$ cat config.mk
export PLATFORM = asap7
export DESIGN_NAME = patch_message_tx_flat
export DESIGN_NICKNAME = d
export VERILOG_FILES = /design/src/rtl/patch_message_tx_if.sv /design/src/rtl/patch_message_tx.sv /design/src/flat_wrapper.sv
export SDC_FILE = /design/constraint.sdc
export NUM_CORES = 1
export LEC_CHECK = 0
export BUFFER_PORTS_ARGS = -buffer_cell BUFx2_ASAP7_75t_R
export CORE_ASPECT_RATIO = 1.5
export CORE_MARGIN = 1.5
export CORE_UTILIZATION = 60
export CORNER = TC
export DETAILED_ROUTE_END_ITERATION = 10
export PLACE_DENSITY = 0.83
export SLEW_MARGIN = 20
export SYNTH_ARGS = -nofsm -noshare
export SYNTH_HDL_FRONTEND = slang
export SYNTH_SLANG_ARGS = --single-unit
$ cat constraint.sdc
# times in ps, capacitances in fF
create_clock -name clk -period 570 [get_ports clk]
set_clock_uncertainty 15 [all_clocks]
set_input_delay 57 -clock clk [delete_from_list [all_inputs] [get_ports clk]]
set_output_delay 57 -clock clk [all_outputs]
set_load 2 [all_outputs]
$ cat src/rtl/patch_message_tx_if.sv
// Signal bundle between patch_message_tx, the colour sensor stage and the UART transmitter.
// The slave modport is the patch_message_tx side; the master modport is the environment side.
`timescale 1ns/1ps

interface patch_message_tx_if;
  logic [2:0] color;
  logic       valid;
  logic       measure;
  logic [4:0] node_id;
  logic [7:0] tx_data;
  logic       tx_start;
  logic       tx_busy;
  logic [7:0] patch_count;
  logic       msg_done;
  logic       overflow;

  modport master (
    output color, valid, node_id, tx_busy,
    input  measure, tx_data, tx_start, patch_count, msg_done, overflow
  );

  modport slave (
    input  color, valid, node_id, tx_busy,
    output measure, tx_data, tx_start, patch_count, msg_done, overflow
  );
endinterface

$ cat src/rtl/patch_message_tx.sv
// Confirms colour patches from the sensor stage and emits one 9-byte ASCII message
// ("PD-nn-C-#") per new patch to the UART, with a one-entry pending buffer in between.
`timescale 1ns/1ps

module patch_message_tx #(
  parameter int unsigned CONFIRM       = 3,
  parameter int unsigned WHITE_CONFIRM = 2
) (
  input  logic                 clk,
  input  logic                 rst_n,
  patch_message_tx_if.slave    bus
);

  typedef enum logic [1:0] {S_REQ, S_ACK, S_LOW} sense_state_t;
  typedef enum logic [1:0] {T_IDLE, T_SEND, T_GAP, T_WAIT} tx_state_t;

  localparam logic [3:0] CONFIRM_RUN = 4'(CONFIRM);
  localparam logic [3:0] WHITE_RUN   = 4'(WHITE_CONFIRM);
  localparam logic [3:0] LAST_IDX    = 4'd8;

  sense_state_t s_state, s_next;
  tx_state_t    t_state, t_next;

  logic       capture;
  logic [1:0] code;
  logic [1:0] last;
  logic [3:0] run, run_next;
  logic       armed;
  logic       patch_event;

  logic       pend_full;
  logic [1:0] pend_color;
  logic [4:0] pend_node;
  logic       load;

  logic [1:0] msg_color;
  logic [4:0] msg_node;
  logic [3:0] idx;
  logic [4:0] tens, ones;
  logic [7:0] letter;
  logic [7:0] cur_byte;

  // ---------------- sensor handshake ----------------
  // NOTE: state registers use non-blocking assignments so every flop samples pre-edge values.
  always_ff @(posedge clk) begin
    if (!rst_n) s_state <= S_REQ;
    else        s_state <= s_next;
  end

  // NOTE: every output of a combinational block gets a default first, so no latch is inferred.
  always_comb begin
    s_next      = s_state;
    bus.measure = 1'b0;
    case (s_state)
      S_REQ:   if (bus.valid) s_next = S_ACK;
      S_ACK: begin
        bus.measure = 1'b1;
        s_next      = S_LOW;
      end
      S_LOW:   if (!bus.valid) s_next = S_REQ;
      default: s_next = S_REQ;
    endcase
  end

  // Codes 100..111 collapse onto white before any comparison.
  assign capture = (s_state == S_REQ) && bus.valid;
  assign code    = bus.color[2] ? 2'd0 : bus.color[1:0];

  always_comb begin
    if (code == last) run_next = (run == 4'd15) ? 4'd15 : run + 4'd1;
    else              run_next = 4'd1;
  end

  assign patch_event = capture && (code != 2'd0) && armed && (run_next == CONFIRM_RUN);

  always_ff @(posedge clk) begin
    if (!rst_n) begin
      armed <= 1'b1;
      last  <= 2'd0;
      run   <= 4'd0;
    end else if (capture) begin
      last <= code;
      run  <= run_next;
      if (patch_event)                                 armed <= 1'b0;
      else if ((code == 2'd0) && (run_next == WHITE_RUN)) armed <= 1'b1;
    end
  end

  // ---------------- pending slot and counters ----------------
  // A slot being emptied by the TX side this cycle can take a new event in the same cycle.
  assign load = (t_state == T_IDLE) && pend_full;

  always_ff @(posedge clk) begin
    if (!rst_n) begin
      pend_full       <= 1'b0;
      pend_color      <= 2'd0;
      pend_node       <= 5'd0;
      bus.patch_count <= 8'd0;
      bus.overflow    <= 1'b0;
    end else if (patch_event) begin
      if (!pend_full || load) begin
        pend_full       <= 1'b1;
        pend_color      <= code;
        pend_node       <= bus.node_id;
        bus.patch_count <= bus.patch_count + 8'd1;
      end else begin
        bus.overflow <= 1'b1;
      end
    end else if (load) begin
      pend_full <= 1'b0;
    end
  end

  // ---------------- message transmitter ----------------
  always_ff @(posedge clk) begin
    if (!rst_n) t_state <= T_IDLE;
    else        t_state <= t_next;
  end

  always_ff @(posedge clk) begin
    if (!rst_n) begin
      msg_color <= 2'd0;
      msg_node  <= 5'd0;
      idx       <= 4'd0;
    end else if (load) begin
      msg_color <= pend_color;
      msg_node  <= pend_node;
      idx       <= 4'd0;
    end else if ((t_state == T_WAIT) && !bus.tx_busy && (idx != LAST_IDX)) begin
      idx <= idx + 4'd1;
    end
  end

  // Node is at most 31, so the constant divide reduces to a tiny comparator chain.
  assign tens = msg_node / 5'd10;
  assign ones = msg_node % 5'd10;

  always_comb begin
    case (msg_color)
      2'd1:    letter = 8'h52;
      2'd2:    letter = 8'h47;
      2'd3:    letter = 8'h42;
      default: letter = 8'h3F;
    endcase
  end

  always_comb begin
    case (idx)
      4'd0:    cur_byte = 8'h50;
      4'd1:    cur_byte = 8'h44;
      4'd2:    cur_byte = 8'h2D;
      4'd3:    cur_byte = 8'h30 + {3'b000, tens};
      4'd4:    cur_byte = 8'h30 + {3'b000, ones};
      4'd5:    cur_byte = 8'h2D;
      4'd6:    cur_byte = letter;
      4'd7:    cur_byte = 8'h2D;
      4'd8:    cur_byte = 8'h23;
      default: cur_byte = 8'h00;
    endcase
  end

  // T_GAP covers the cycle before the UART raises tx_busy for the byte just launched.
  always_comb begin
    t_next       = t_state;
    bus.tx_start = 1'b0;
    bus.tx_data  = 8'h00;
    bus.msg_done = 1'b0;
    case (t_state)
      T_IDLE: if (pend_full) t_next = T_SEND;
      T_SEND: begin
        bus.tx_data = cur_byte;
        if (!bus.tx_busy) begin
          bus.tx_start = 1'b1;
          t_next       = T_GAP;
        end
      end
      T_GAP:  t_next = T_WAIT;
      T_WAIT: begin
        if (!bus.tx_busy) begin
          if (idx == LAST_IDX) begin
            bus.msg_done = 1'b1;
            t_next       = T_IDLE;
          end else begin
            t_next = T_SEND;
          end
        end
      end
      default: t_next = T_IDLE;
    endcase
  end

endmodule

$ cat src/flat_wrapper.sv
// flat-port wrapper written by rule: the top's interface ports become plain ports
module patch_message_tx_flat 
#(
  parameter int unsigned CONFIRM       = 3,
  parameter int unsigned WHITE_CONFIRM = 2
)
  (clk, rst_n, bus_color, bus_valid, bus_node_id, bus_tx_busy, bus_measure, bus_tx_data, bus_tx_start, bus_patch_count, bus_msg_done, bus_overflow);
  patch_message_tx_if bus_i ();
  input  logic clk;
  input  logic rst_n;
  input wire logic [$bits(bus_i.color)-1:0] bus_color;
  input wire logic [$bits(bus_i.valid)-1:0] bus_valid;
  input wire logic [$bits(bus_i.node_id)-1:0] bus_node_id;
  input wire logic [$bits(bus_i.tx_busy)-1:0] bus_tx_busy;
  output wire logic [$bits(bus_i.measure)-1:0] bus_measure;
  output wire logic [$bits(bus_i.tx_data)-1:0] bus_tx_data;
  output wire logic [$bits(bus_i.tx_start)-1:0] bus_tx_start;
  output wire logic [$bits(bus_i.patch_count)-1:0] bus_patch_count;
  output wire logic [$bits(bus_i.msg_done)-1:0] bus_msg_done;
  output wire logic [$bits(bus_i.overflow)-1:0] bus_overflow;
  assign bus_i.color = bus_color;
  assign bus_i.valid = bus_valid;
  assign bus_i.node_id = bus_node_id;
  assign bus_i.tx_busy = bus_tx_busy;
  assign bus_measure = bus_i.measure;
  assign bus_tx_data = bus_i.tx_data;
  assign bus_tx_start = bus_i.tx_start;
  assign bus_patch_count = bus_i.patch_count;
  assign bus_msg_done = bus_i.msg_done;
  assign bus_overflow = bus_i.overflow;
  patch_message_tx #(.CONFIRM(CONFIRM), .WHITE_CONFIRM(WHITE_CONFIRM)) u_core (.clk(clk), .rst_n(rst_n), .bus(bus_i));
endmodule
==> results.md, run 1 <==
Status:
- The run finished with clean final reports.

Clocking:
- Counting the buffers created by CTS gives 5.
- The tree is rooted in a BUFx2_ASAP7_75t_R.
- Once the clock tree was built, the setup fixing pass inserted 0 buffers.
- The number of hold buffers added after CTS was 0.
- The TritonCTS clock tree is done.
- The clock sink count is 39.
- The number of buffers on the longest clock path is 2.
- The later pin in the worst-skew pair is clocked with a latency of 55 ps.
- Once the clock tree was built, the resizer swapped 0 gates to a different size.
- The clock edge transition at the registers on the reported setup and hold paths is 37 ps.
- In this run the number of H-tree levels came out at 2.

Finish:
- After routing the design area is 38.0 µm².
- After the last flow step, the layout net total stands at 313.
- In the final layout, the share of cells above drive strength 1 is 0.358.
- The repair_antennas step left the layout with diodes totalling 0.
- The layout overhead on the synthesized area is 9.77%.

Yosys:
- The number of nets handed over by synthesis was 296.
- The dominant cell by count in the synthesized netlist is INVx1_ASAP7_75t_R.
- Averaged over all synthesized cells, the footprint is 0.122 µm².
- The cell taking the most area after synthesis is DFFHQNx1_ASAP7_75t_R.
- The most used flip-flop cell after synthesis is DFFHQNx1_ASAP7_75t_R.
- The sequential element share of the synthesized area is 0.328.
- The flip-flop and latch count after synthesis is 39.
- After synthesis the cells add up to 34.6 µm².
- For this run, the number of Yosys warnings is 1.
- Of the post-synthesis cell area, the dominant cell type holds 0.328.
- Synthesis instantiated 36 different standard cells from the library.
- After synthesis, the most frequently instantiated cells are 42 x INVx1_ASAP7_75t_R, 39 x DFFHQNx1_ASAP7_75t_R, 21 x OA211x2_ASAP7_75t_R.
- Yosys attributes the largest share of cell area to DFFHQNx1_ASAP7_75t_R 33%, OA211x2_ASAP7_75t_R 7.1%, OA21x2_ASAP7_75t_R 5.9%.
- The share of flip-flops with an asynchronous set or reset after synthesis is 0.
- The synthesized netlist cell count is 284.

Critical path:
- The biggest cell delay along the critical path is 100 ps.
- The category of cells accounting for the largest share of critical-path delay is flip-flops.
- The worst-path cell with the longest stage delay is DFFHQNx1_ASAP7_75t_R.
- Walking the worst path, the cells encountered are INVx1 -> OR3x1 -> NAND2x1 -> AO32x1 -> AO32x1 -> BUFx2.
- The category of the most critical setup path is register to primary output.
- The cell repeated most along the worst path is AO32x1_ASAP7_75t_R.
- For the worst setup path, the data arrival time is 325 ps.
- The worst setup path is captured at a primary output.
- Together, buffers and inverters on the worst path number 2.
- In this run the worst path has a maximum fanout of 12.
- STA classifies the critical path startpoint as a register.
- The critical path data required time is 498 ps.

Route:
- After the first detailed-routing iteration, the DRC count stood at 77.
- The average via count per standard cell is 6.73.
- The detailed-routing iteration count for the pre-antenna-repair pass is 3.
- After detailed routing, the average wire length per cell comes to 1.65 µm.
- After detailed routing, the number of remaining DRC violations is 0.
- The total routed wirelength is 612 µm.
- The antenna violation net count after detailed routing is 0.
- Detailed routing inserted a total of 2491 vias.

Floorplan:
- The die is 12.3 µm tall.
- The initial utilization of the core area, before any placement, comes to 0.613.
- The I/O pin total is 32.
- The die outline area is 113 µm².
- The die boundary width is 9.20 µm.
- The area inside the core boundary is 56.5 µm².
- The row count is 34.

STA:
- The post-route minimum period is 397 ps.
- The transition time of the tightest slew-check pin is 122 ps.
- Setup violations remaining at the end of the flow were counted as 0.
- Setup repair after global routing left no endpoint under its margin.
- Once routing completed, OpenROAD measured the worst setup slack at 173 ps.
- The final critical-path share of the clock period is 0.696.
- The upper clock frequency limit is 2520 MHz.
- The final-report max-slew violation count came to 0.
- The worst pin sits at a relative slew slack of 0.618.
- Adding up every negative setup slack in the final design gives 0 ps.
- The number of hold violations in the final report was 0.

Place:
- The wire-length estimate of the detail-placed layout is 465 µm.
- Once placement finished, the instance area stood at 37.3 µm².
- At the placement stage, the worst setup path has a slack of 231 ps.
- The final weighted congestion in routability-driven placement is 0.550.
- Port buffering added 30 buffers.

Global route:
- The via count of the first global-routing pass is 2356.
- Across every metal layer, demand over resource in global routing totals 0.0663.
- The maximum number of pins on one net before global-route repair is 39.
- The first-pass GRT wire length is 1000 µm.
- The overflow left after global routing is 0.

Hold path:
- The worst hold path belongs to the class primary input to register.

Power:
- The worst-case IR drop observed on VDD is 0.00108 V.
- The power density normalized to cell area is 3780 nW/µm².
- The total design power is 0.144 mW.
- The total leakage power is 35.3 nW.

Flow run:
- Across the run, the number of max-cap violations was 0.
## routing by layer
metal | share of wire | up-vias | global-route usage | wire length, µm
M7 | 0 | - | 0 | 0
M6 | 0 | 0 | 0 | 0
M5 | 0.034 | 0 | 0.0266 | 21
M4 | 0.069 | 25 | 0.0174 | 42
M3 | 0.56 | 110 | 0.157 | 340
M2 | 0.34 | 1319 | 0.117 | 208
M1 | - | 1037 | - | -
## cells by family after synthesis
family / count (synthesis) / synth area share
AO/OA/AOI/OAI: 75 / 0.269
AND/OR/NAND/NOR: 103 / 0.286
flip-flops: 39 / 0.328
XOR/XNOR: 3 / 0.0143
adder cells (fa/ha/maj): 1 / 0.00379
other: 1 / 0.00126
buffers and inverters: 62 / 0.0977
## layout make-up
cell class	count	area, µm²
multi-input combinational	182	19.8
tap	68	1.98
clock inverter	1	0.0729
inverter	42	1.84
timing repair buffer	30	2.19
tie	1	0.0437
sequential	39	11.4
fill	326	18.5
clock buffer	7	0.685
## power breakdown
group	internal (mW)	leakage (nW)	switching, mW
Sequential	0.0816	8.55	0.00111
Clock	0.0202	0.861	0.0272
Combinational	0.00570	25.9	0.00804
Total	0.107	35.3	0.0363
## through the flow
step / hold WS [ps] / cells / utilization
2_1_floorplan: 57.6 / 284 / -
4_1_cts: 24.2 / 370 / 0.673
3_3_place_gp: 53.0 / 362 / 0.659
5_1_grt: 22.3 / 370 / 0.673
6_report: 24.8 / 370 / 0.673
3_5_place_dp: 54.8 / 362 / 0.659
## state kept, by name, indices dropped and copies added (netlist names)
signal	flops
u_core.msg_color	2
u_core.pend_full	1
u_core.armed	1
u_core.t_state	2
u_core.idx	4
u_core.pend_node	5
u_core.msg_node	5
u_core.last	2
u_core.bus.patch_count	8
u_core.bus.overflow	1
u_core.s_state	2
u_core.run	4
u_core.pend_color	2
## cells in the final DEF, fill, tap and decap left out, types with 2 or more instances in the layout
cell type,Yosys,routed
AO31x2_ASAP7_75t_R,2,2
OR3x1_ASAP7_75t_R,14,14
AO21x1_ASAP7_75t_R,9,9
OA31x2_ASAP7_75t_R,5,5
NAND3x1_ASAP7_75t_R,3,3
BUFx2_ASAP7_75t_R,18,35
AND5x1_ASAP7_75t_R,7,7
OR4x1_ASAP7_75t_R,11,11
AND2x2_ASAP7_75t_R,12,12
XNOR2x2_ASAP7_75t_R,2,2
INVx1_ASAP7_75t_R,42,42
AND4x1_ASAP7_75t_R,6,6
NOR2x1_ASAP7_75t_R,9,9
DFFHQNx1_ASAP7_75t_R,39,39
OA211x2_ASAP7_75t_R,21,21
NOR3x1_ASAP7_75t_R,2,2
AO22x1_ASAP7_75t_R,2,2
AO221x1_ASAP7_75t_R,2,2
OAI22x1_ASAP7_75t_R,3,3
OR2x2_ASAP7_75t_R,3,3
AO32x1_ASAP7_75t_R,2,2
NAND2x1_ASAP7_75t_R,17,17
AND3x2_ASAP7_75t_R,3,3
AND3x1_ASAP7_75t_R,15,15
OA21x2_ASAP7_75t_R,20,20
OAI21x1_ASAP7_75t_R,5,5
## final timing paths
path                                                        from                                to  slack [ps]  cells past startpoint
worst max-delay path                  u_core.idx[2]$_SDFFE_PP0P_                    bus_tx_data[1]         173                      6
worst min register to register  u_core.bus.overflow$_SDFFE_PN0P_  u_core.bus.overflow$_SDFFE_PN0P_          53                      2
worst max register to register       u_core.last[1]$_SDFFE_PN0P_  u_core.pend_node[3]$_SDFFE_PN0P_         242                      5
worst min-delay path                                   bus_valid    u_core.s_state[1]$_SDFFE_PN0P_          25                      3
## worst min-delay path: stages
cell,delay [ps]
BUFx2_ASAP7_75t_R,17
AND3x1_ASAP7_75t_R,17
OA21x2_ASAP7_75t_R,22
Power figures use the tool's default switching activity.
==> inputs of run 2 (changes only) <==
--- a/config.mk
+++ b/config.mk
@@ -8,10 +8,10 @@
 export BUFFER_PORTS_ARGS = -buffer_cell BUFx2_ASAP7_75t_R
 export CORE_ASPECT_RATIO = 1.5
 export CORE_MARGIN = 1.5
-export CORE_UTILIZATION = 60
+export CORE_UTILIZATION = 59
 export CORNER = TC
 export DETAILED_ROUTE_END_ITERATION = 10
-export PLACE_DENSITY = 0.83
+export PLACE_DENSITY = 0.82
 export SLEW_MARGIN = 20
 export SYNTH_ARGS = -nofsm -noshare
 export SYNTH_HDL_FRONTEND = slang
==> constraint.sdc (replaced) <==
# times in ps, capacitances in fF
create_clock -name clk -period 380 [get_ports clk]
set_clock_uncertainty 15 [all_clocks]
set_input_delay 38 -clock clk [delete_from_list [all_inputs] [get_ports clk]]
set_output_delay 38 -clock clk [all_outputs]
set_load 2 [all_outputs]
==> run 2 against run 1 <==
Net effect: worst hold slack worse by 19 ps; clock-buffer cell count fell by 1; sequential power up 50%; critical path depth is the same; register-to-register slack worse by 190 ps; via count increased by 1.1%; routed wire length increased by 0.33%; global-route usage shrank 0.14 points; clock power rose by 25%; cell area rose by 0.23%; die area rose by 1.2%; sequential share of layout area decreased by 0.069 points; largest power group unchanged.
==> results.md, run 2 (synthesis gave the netlist of run 1 again) <==
Status:
- The run finished with clean final reports.

Finish:
- The count of fill cells added during filler insertion is 336 (+3.1%).
- The final design area excluding fillers is 38.1 µm² (+0.23%).
- The flip-flop count of the largest register, all copies and words added is 8 (unchanged).
- The final net count came to 316 (+0.96%).
- In the layout the commonest cells are 42 x INVx1_ASAP7_75t_R, 39 x DFFHQNx1_ASAP7_75t_R, 36 x BUFx2_ASAP7_75t_R.
- The number of antenna cells inserted came to 0 (unchanged).
- The most frequent standard cell in the layout excluding fill and tap cells is INVx1_ASAP7_75t_R.
- The largest registers in the layout are u_core.bus.patch_count: 8 flops, u_core.msg_node: 5 flops, u_core.pend_node: 5 flops.
- From synthesis to final layout, the design area changed by 10.0%.
- The register with the most flip-flops in the final layout is u_core.bus.patch_count.
- The proportion of layout cells with a drive suffix above 1 is 0.364 (+0.00632).

STA:
- The accumulated negative setup slack is 0 ps (unchanged).
- The number of hold violations in the final report came to 0 (unchanged).
- The final critical-path share of the clock period is 0.928.
- The post-route minimum period is 353 ps.
- The final-report max-slew violation count is 0 (unchanged).
- The transition time of the tightest slew-check pin came to 128 ps (+6.28 ps).
- The setup-violating endpoint count in the final report is 0 (unchanged).
- Setup repair after global routing left no endpoint under its margin.
- The normalized max-slew margin came to 0.599 (-0.0196).
- The upper clock frequency limit is 2840 MHz.

Critical path:
- The data arrival time of the critical path is 300 ps (-25 ps).
- The slowest stage of the critical path belongs to the cell DFFHQNx1_ASAP7_75t_R.
- The number of logic stages on the critical path including buffering is 6 (unchanged).
- The critical path data required time came to 327 ps (-171 ps).
- The worst setup path is of the register to primary output kind.
- The logic depth of the worst register-to-register path came to 5 (unchanged).
- The startpoint identified for the worst register-to-register timing path is u_core.last[1]$_SDFFE_PN0P_.
- Walking the worst path, the cells encountered are INVx1 -> AND3x1 -> AND2x2 -> OR3x1 -> OA21x2 -> BUFx2.
- The worst-path maximum fanout is 10 (-2).
- The terminus of the critical flop-to-flop path is u_core.bus.patch_count[6]$_SDFFE_PN0P_.
- The internal reg-to-reg setup slack is 51 ps (-192 ps).
- The startpoint kind of the worst setup timing path is a register.
- The biggest cell delay along the critical path was 87 ps (-14 ps).
- STA classifies the critical path endpoint as a primary output.
- The cell family contributing the most delay on the critical path is flip-flops.
- The sum of buffers and inverters on the critical path is 2 (unchanged).

Clocking:
- The maximum level of the CTS H-tree is 2 (unchanged).
- The clock edge transition at the registers on the reported setup and hold paths is 40 ps (+2 ps).
- The number of buffers inserted to repair setup after CTS is 0 (unchanged).
- The number of buffers on the longest clock path is 2 (unchanged).
- Clock tree synthesis selected as its root buffer the cell BUFx2_ASAP7_75t_R.
- The clock insertion delay at the later pin of the skew report is 55 ps (about the same).
- The number of resized instances in the post-cts repair step is 0 (unchanged).
- The clock sink count came to 39 (unchanged).
- The TritonCTS clock tree is done.
- The number of buffers created by CTS was 5 (unchanged).
- The number of hold-repair buffers added at the cts stage is 0 (unchanged).

Floorplan:
- The initial core utilization is 0.607 (-0.00533).
- The area inside the core boundary was 57.0 µm² (+0.88%).
- The die height was 12.4 µm (+0.65%).
- The die outline area is 115 µm² (+1.2%).
- The row count is 34 (unchanged).
- The I/O pin total was 32 (unchanged).
- The die boundary width is 9.26 µm (+0.58%).

Route:
- The antenna violation net count after detailed routing is 0 (unchanged).
- The initial detailed-routing violation count is 47 (-39%).
- The average via count per standard cell is 6.75 (+0.27%).
- The average wire per standard cell is 1.65 µm (-0.48%).
- The total routed wirelength was 614 µm (+0.33%).
- The detailed-routing iteration count for the pre-antenna-repair pass is 4 (+1).
- The number of remaining DRC errors is 0 (unchanged).
- The total via count in the routed design is 2518 (+1.1%).

Hold path:
- The origin of the worst min-delay path is bus_tx_busy.
- The worst hold path terminates at u_core.t_state[0]$_SDFFE_PN0P_.
- The worst hold path belongs to the class primary input to register.
- The number of cells on the worst hold path was 3 (unchanged).

Global route:
- The overflow left after global routing is 0 (unchanged).
- The aggregate global-route resource usage came to 0.0649 (-0.00140).
- The via count of the first global-routing pass was 2405 (+2.1%).
- The first-pass GRT wire length is 995 µm (-0.60%).
- The maximum number of pins on one net before global-route repair is 39 (unchanged).

Place:
- The count of port buffers added during placement was 30 (unchanged).
- The post-place instance area came to 37.5 µm² (+0.70%).
- The final weighted congestion in routability-driven placement was 0.539 (-1.8%).
- The detailed placer's ending HPWL is 465 µm (about the same).

Power:
- The power density normalized to cell area was 5350 nW/µm² (+42%).
- The worst vdd rail ir drop is 0.00144 V (+33%).
- The total leakage power came to 35.6 nW (+0.93%).

Flow run:
- The number of maximum-capacitance violations is 0 (unchanged).
==> run 2: cell count changes in the layout (fill, tap and decap cells not counted) <==
cell                delta
BUFx3_ASAP7_75t_R      +3
BUFx10_ASAP7_75t_R     -1
BUFx2_ASAP7_75t_R      +1
BUFx4f_ASAP7_75t_R     -1
INVx3_ASAP7_75t_R      +1
==> run 2: power breakdown <==
group	switching [mW]	leakage [nW]	internal (mW)
clock network	0.0411	0.563	0.0182
registers	0.00161	8.55	0.122
logic	0.0121	26.5	0.00855
total	0.0549	35.6	0.149
==> run 2: layout make-up <==
class                           count  area, µm²  share of cell area
Multi-Input combinational cell    182       19.8               0.520
Clock buffer                        6      0.437              0.0115
Tap cell                           68       1.98              0.0520
Inverter                           42       1.84              0.0482
Tie cell                            1     0.0437             0.00115
Clock inverter                      2      0.146             0.00383
Timing Repair Buffer               33       2.45              0.0643
Sequential cell                    39       11.4               0.299
==> run 2: worst max path at each step <==
| stage | end | start | slack, ps |
|---|---|---|---|
| 3_3_place_gp | u_core.pend_node[4]$_SDFFE_PN0P_ | u_core.last[1]$_SDFFE_PN0P_ | 59 |
| 6_report | bus_tx_data[5] | u_core.idx[3]$_SDFFE_PP0P_ | 27 |
| 3_5_place_dp | u_core.bus.patch_count[6]$_SDFFE_PN0P_ | u_core.last[1]$_SDFFE_PN0P_ | 52 |
| 4_1_cts | bus_tx_data[1] | u_core.msg_node[4]$_SDFFE_PN0P_ | 27 |
| 5_1_grt | bus_tx_data[1] | u_core.msg_node[4]$_SDFFE_PN0P_ | 18 |
| 2_1_floorplan | u_core.bus.patch_count[1]$_SDFFE_PN0P_ | u_core.last[1]$_SDFFE_PN0P_ | 94 |
==> run 2: layer usage <==
metal / global-route usage / vias up / routed length [µm]
M1: - / 1042 / -
M2: 0.115 / 1364 / 214
M3: 0.157 / 88 / 346
M4: 0.0154 / 24 / 28
M5: 0.0234 / 0 / 25
M6: 0 / 0 / 0
M7: 0 / - / 0
==> run 2: through the flow <==
| stage | util | cells | setup slack (ps) | power (mW) | hold WS, ps |
|---|---|---|---|---|---|
| after global placement | 0.658 | 365 | 58.8 | 0.150 | 52.7 |
| after global routing | 0.668 | 373 | 18.1 | 0.208 | 4.64 |
| after detailed placement | 0.658 | 365 | 52.0 | 0.150 | 54.2 |
| after floorplan | - | 284 | 94.1 | 0.146 | 46.2 |
| final | 0.668 | 373 | 27.4 | 0.204 | 5.63 |
| after CTS | 0.668 | 373 | 26.6 | 0.204 | 4.63 |
==> run 2: worst register-to-register path: stages, from the launching register on <==
cell,delay (ps)
DFFHQNx1_ASAP7_75t_R,70
XNOR2x1_ASAP7_75t_R,28
OR4x1_ASAP7_75t_R,52
AOI211x1_ASAP7_75t_R,68
AND5x1_ASAP7_75t_R,63
OA21x2_ASAP7_75t_R,25
==> inputs of run 3 (changes only) <==
--- a/config.mk
+++ b/config.mk
@@ -7,11 +7,10 @@
 export LEC_CHECK = 0
 export BUFFER_PORTS_ARGS = -buffer_cell BUFx2_ASAP7_75t_R
 export CORE_ASPECT_RATIO = 1.5
-export CORE_MARGIN = 1.5
-export CORE_UTILIZATION = 59
+export CORE_UTILIZATION = 48
 export CORNER = TC
 export DETAILED_ROUTE_END_ITERATION = 10
-export PLACE_DENSITY = 0.82
+export PLACE_DENSITY = 0.69
 export SLEW_MARGIN = 20
 export SYNTH_ARGS = -nofsm -noshare
 export SYNTH_HDL_FRONTEND = slang
==> run 3 against run 2 <==
Net effect: worst hold slack got worse by 3.2 ps; global-route usage increased by 0.77 points; sequential share of layout area decreased by 0.32 points; worst setup slack got worse by 14 ps; first-iteration DRC count increased by 43%; largest power group unchanged; utilization decreased by 12 points.
==> results.md, run 3 (synthesis gave the netlist of run 1 again) <==
Status:
- The flow ran to the end, and the final reports show no timing, DRC or antenna violations.

Floorplan:
- The I/O pin total was 32 (unchanged).
- The die height is 12.4 µm (+0.15%).
- The initial core utilization was 0.492 (-0.115).
- The row count is 38 (+12%).
- The die outline area is 111 µm² (-3.3%).
- The die boundary width is 8.93 µm (-3.5%).
- The area inside the core boundary is 70.4 µm² (+23%).

STA:
- The final critical-path share of the clock period is 0.965 (+0.0373).
- The transition time of the tightest slew-check pin is 123 ps (-5.79 ps).
- The post-route minimum period is 367 ps (+14.2 ps).
- The normalized max-slew margin came to 0.617 (+0.0181).
- The final-report max-slew violation count is 0 (unchanged).
- The upper clock frequency limit is 2730 MHz (-3.9%).
- The accumulated negative setup slack is 0 ps (unchanged).
- The worst path setup slack after routing is 13.2 ps (-14.2 ps).
- Setup repair after global routing left no endpoint under its margin.
- The setup-violating endpoint count in the final report was 0 (unchanged).
- The number of hold violations in the final report is 0 (unchanged).

Power:
- The power density normalized to cell area is 5640 nW/µm² (+5.2%).
- The worst vdd rail ir drop is 0.00172 V (+19%).
- The total leakage power is 35.9 nW (+0.80%).

Flow run:
- The number of maximum-capacitance violations is 0 (unchanged).

Route:
- The average wire per standard cell was 1.66 µm (+0.61%).
- The total routed wirelength is 631 µm (+2.8%).
- The routed length on M4 is 40 µm (+43%).
- The average via count per standard cell came to 6.58 (-2.5%).
- The routed length on M2 came to 232 µm (+8.4%).
- The antenna violation net count after detailed routing is 0 (unchanged).
- The total via count in the routed design was 2508 (-0.40%).
- The number of remaining DRC errors is 0 (unchanged).
- The detailed-routing iteration count for the pre-antenna-repair pass is 3 (-1).
- The initial detailed-routing violation count came to 67 (+43%).
- The routed length on M3 is 338 µm (-2.3%).

Critical path:
- STA classifies the critical path startpoint as a register.
- The data arrival time of the critical path was 314 ps (+14 ps).
- The critical path data required time is 327 ps (about the same).
- The category of the most critical setup path is register to primary output.
- The worst-path maximum fanout is 12 (+2).
- The element type at the critical path end is a primary output.

Clocking:
- The number of buffers inserted to repair setup after CTS was 0 (unchanged).
- The number of buffers created by CTS is 5 (unchanged).
- The maximum level of the CTS H-tree is 2 (unchanged).
- The clock insertion delay at the later pin of the skew report was 56 ps (about the same).
- The TritonCTS clock tree is done.
- The clock sink count is 39 (unchanged).
- The number of hold-repair buffers added at the cts stage is 0 (unchanged).
- The clock edge transition at the registers on the reported setup and hold paths is 39 ps (about the same).
- The master cell of the clock root buffer is BUFx2_ASAP7_75t_R.
- The number of resized instances in the post-cts repair step came to 0 (unchanged).
- The number of buffers on the longest clock path was 2 (unchanged).

Place:
- The final weighted congestion in routability-driven placement came to 0.565 (+4.8%).
- The worst slack at placement was 72.9 ps (+20.9 ps).
- The count of port buffers added during placement is 30 (unchanged).
- The detailed placer's ending HPWL came to 471 µm (+1.3%).

Finish:
- The most frequent standard cell in the layout excluding fill and tap cells is INVx1_ASAP7_75t_R.
- The layout overhead on the synthesized area is 11.2%.
- The top cell types in the final layout, fill and taps aside, are 42 x INVx1_ASAP7_75t_R, 39 x DFFHQNx1_ASAP7_75t_R, 35 x BUFx2_ASAP7_75t_R.
- The final net count came to 316 (unchanged).
- The number of antenna cells inserted was 0 (unchanged).
- The largest registers in the layout are u_core.bus.patch_count: 8 flops, u_core.msg_node: 5 flops, u_core.pend_node: 5 flops.
- The flip-flop count of the largest register, all copies and words added came to 8 (unchanged).
- Counting flops per register, the top entry is u_core.bus.patch_count.
- The proportion of layout cells with a drive suffix above 1 is 0.364 (unchanged).

Global route:
- The overflow left after global routing is 0 (unchanged).
- The maximum number of pins on one net before global-route repair is 39 (unchanged).
- The first-pass GRT wire length was 1040 µm (+4.7%).
- The via count of the first global-routing pass is 2334 (-3.0%).
- The aggregate global-route resource usage is 0.0726 (+0.00765).

Hold path:
- The path class of the tightest hold or removal check is primary input to register.
[run 3: final timing paths]
kind / startpoint / to / slack, ps / depth (start not counted)
max reg2reg: u_core.last[1]$_SDFFE_PN0P_ / u_core.pend_node[1]$_SDFFE_PN0P_ / 66 / 5
max: u_core.idx[1]$_SDFFE_PP0P_ / bus_tx_data[1] / 13 / 6
min reg2reg: u_core.bus.overflow$_SDFFE_PN0P_ / u_core.bus.overflow$_SDFFE_PN0P_ / 55 / 2
min: bus_tx_busy / u_core.t_state[0]$_SDFFE_PN0P_ / 2 / 3
[run 3: metrics by stage]
| step | cells | hold slack [ps] | power (mW) | instance area (µm²) | util |
|---|---|---|---|---|---|
| after CTS | 381 | 2.70 | 0.218 | 38.5 | 0.547 |
| after global routing | 381 | 2.68 | 0.222 | 38.5 | 0.547 |
| after floorplan | 284 | 46.2 | 0.146 | 34.6 | - |
| final | 381 | 2.42 | 0.217 | 38.5 | 0.547 |
| after global placement | 373 | 53.4 | 0.150 | 37.7 | 0.536 |
| after detailed placement | 373 | 55.7 | 0.150 | 37.7 | 0.536 |
[run 3: metal layers]
metal / vias up / global-route usage / part of all wire
M1: 1043 / - / -
M2: 1337 / 0.140 / 0.37
M3: 108 / 0.165 / 0.54
M4: 20 / 0.0223 / 0.063
M5: 0 / 0.0235 / 0.032
M6: 0 / 0 / 0
M7: - / 0 / 0
[run 3: power by group]
group	total, mW	internal, mW	switching [mW]	leakage [nW]
Combinational	0.0208	0.00860	0.0122	26.5
Sequential	0.124	0.122	0.00164	8.55
Clock	0.0722	0.0302	0.0420	0.861
[run 3: critical path, stage by stage, from the launching register on]
cell and delay, ps:
DFFHQNx1_ASAP7_75t_R 96, INVx1_ASAP7_75t_R 38, OR3x1_ASAP7_75t_R 38, NAND2x1_ASAP7_75t_R 14, AO32x1_ASAP7_75t_R 25, AO32x1_ASAP7_75t_R 24, BUFx2_ASAP7_75t_R 22
[run 3: area by class of cell]
class	instances	area [µm²]
fillers	379	31.9
multi-input cells	182	19.8
flip-flops and latches	39	11.4
repair buffers	33	2.45
well taps	76	2.22
inverters	42	1.84
clock buffers	7	0.685
clock inverters	1	0.0729
tie cells	1	0.0437
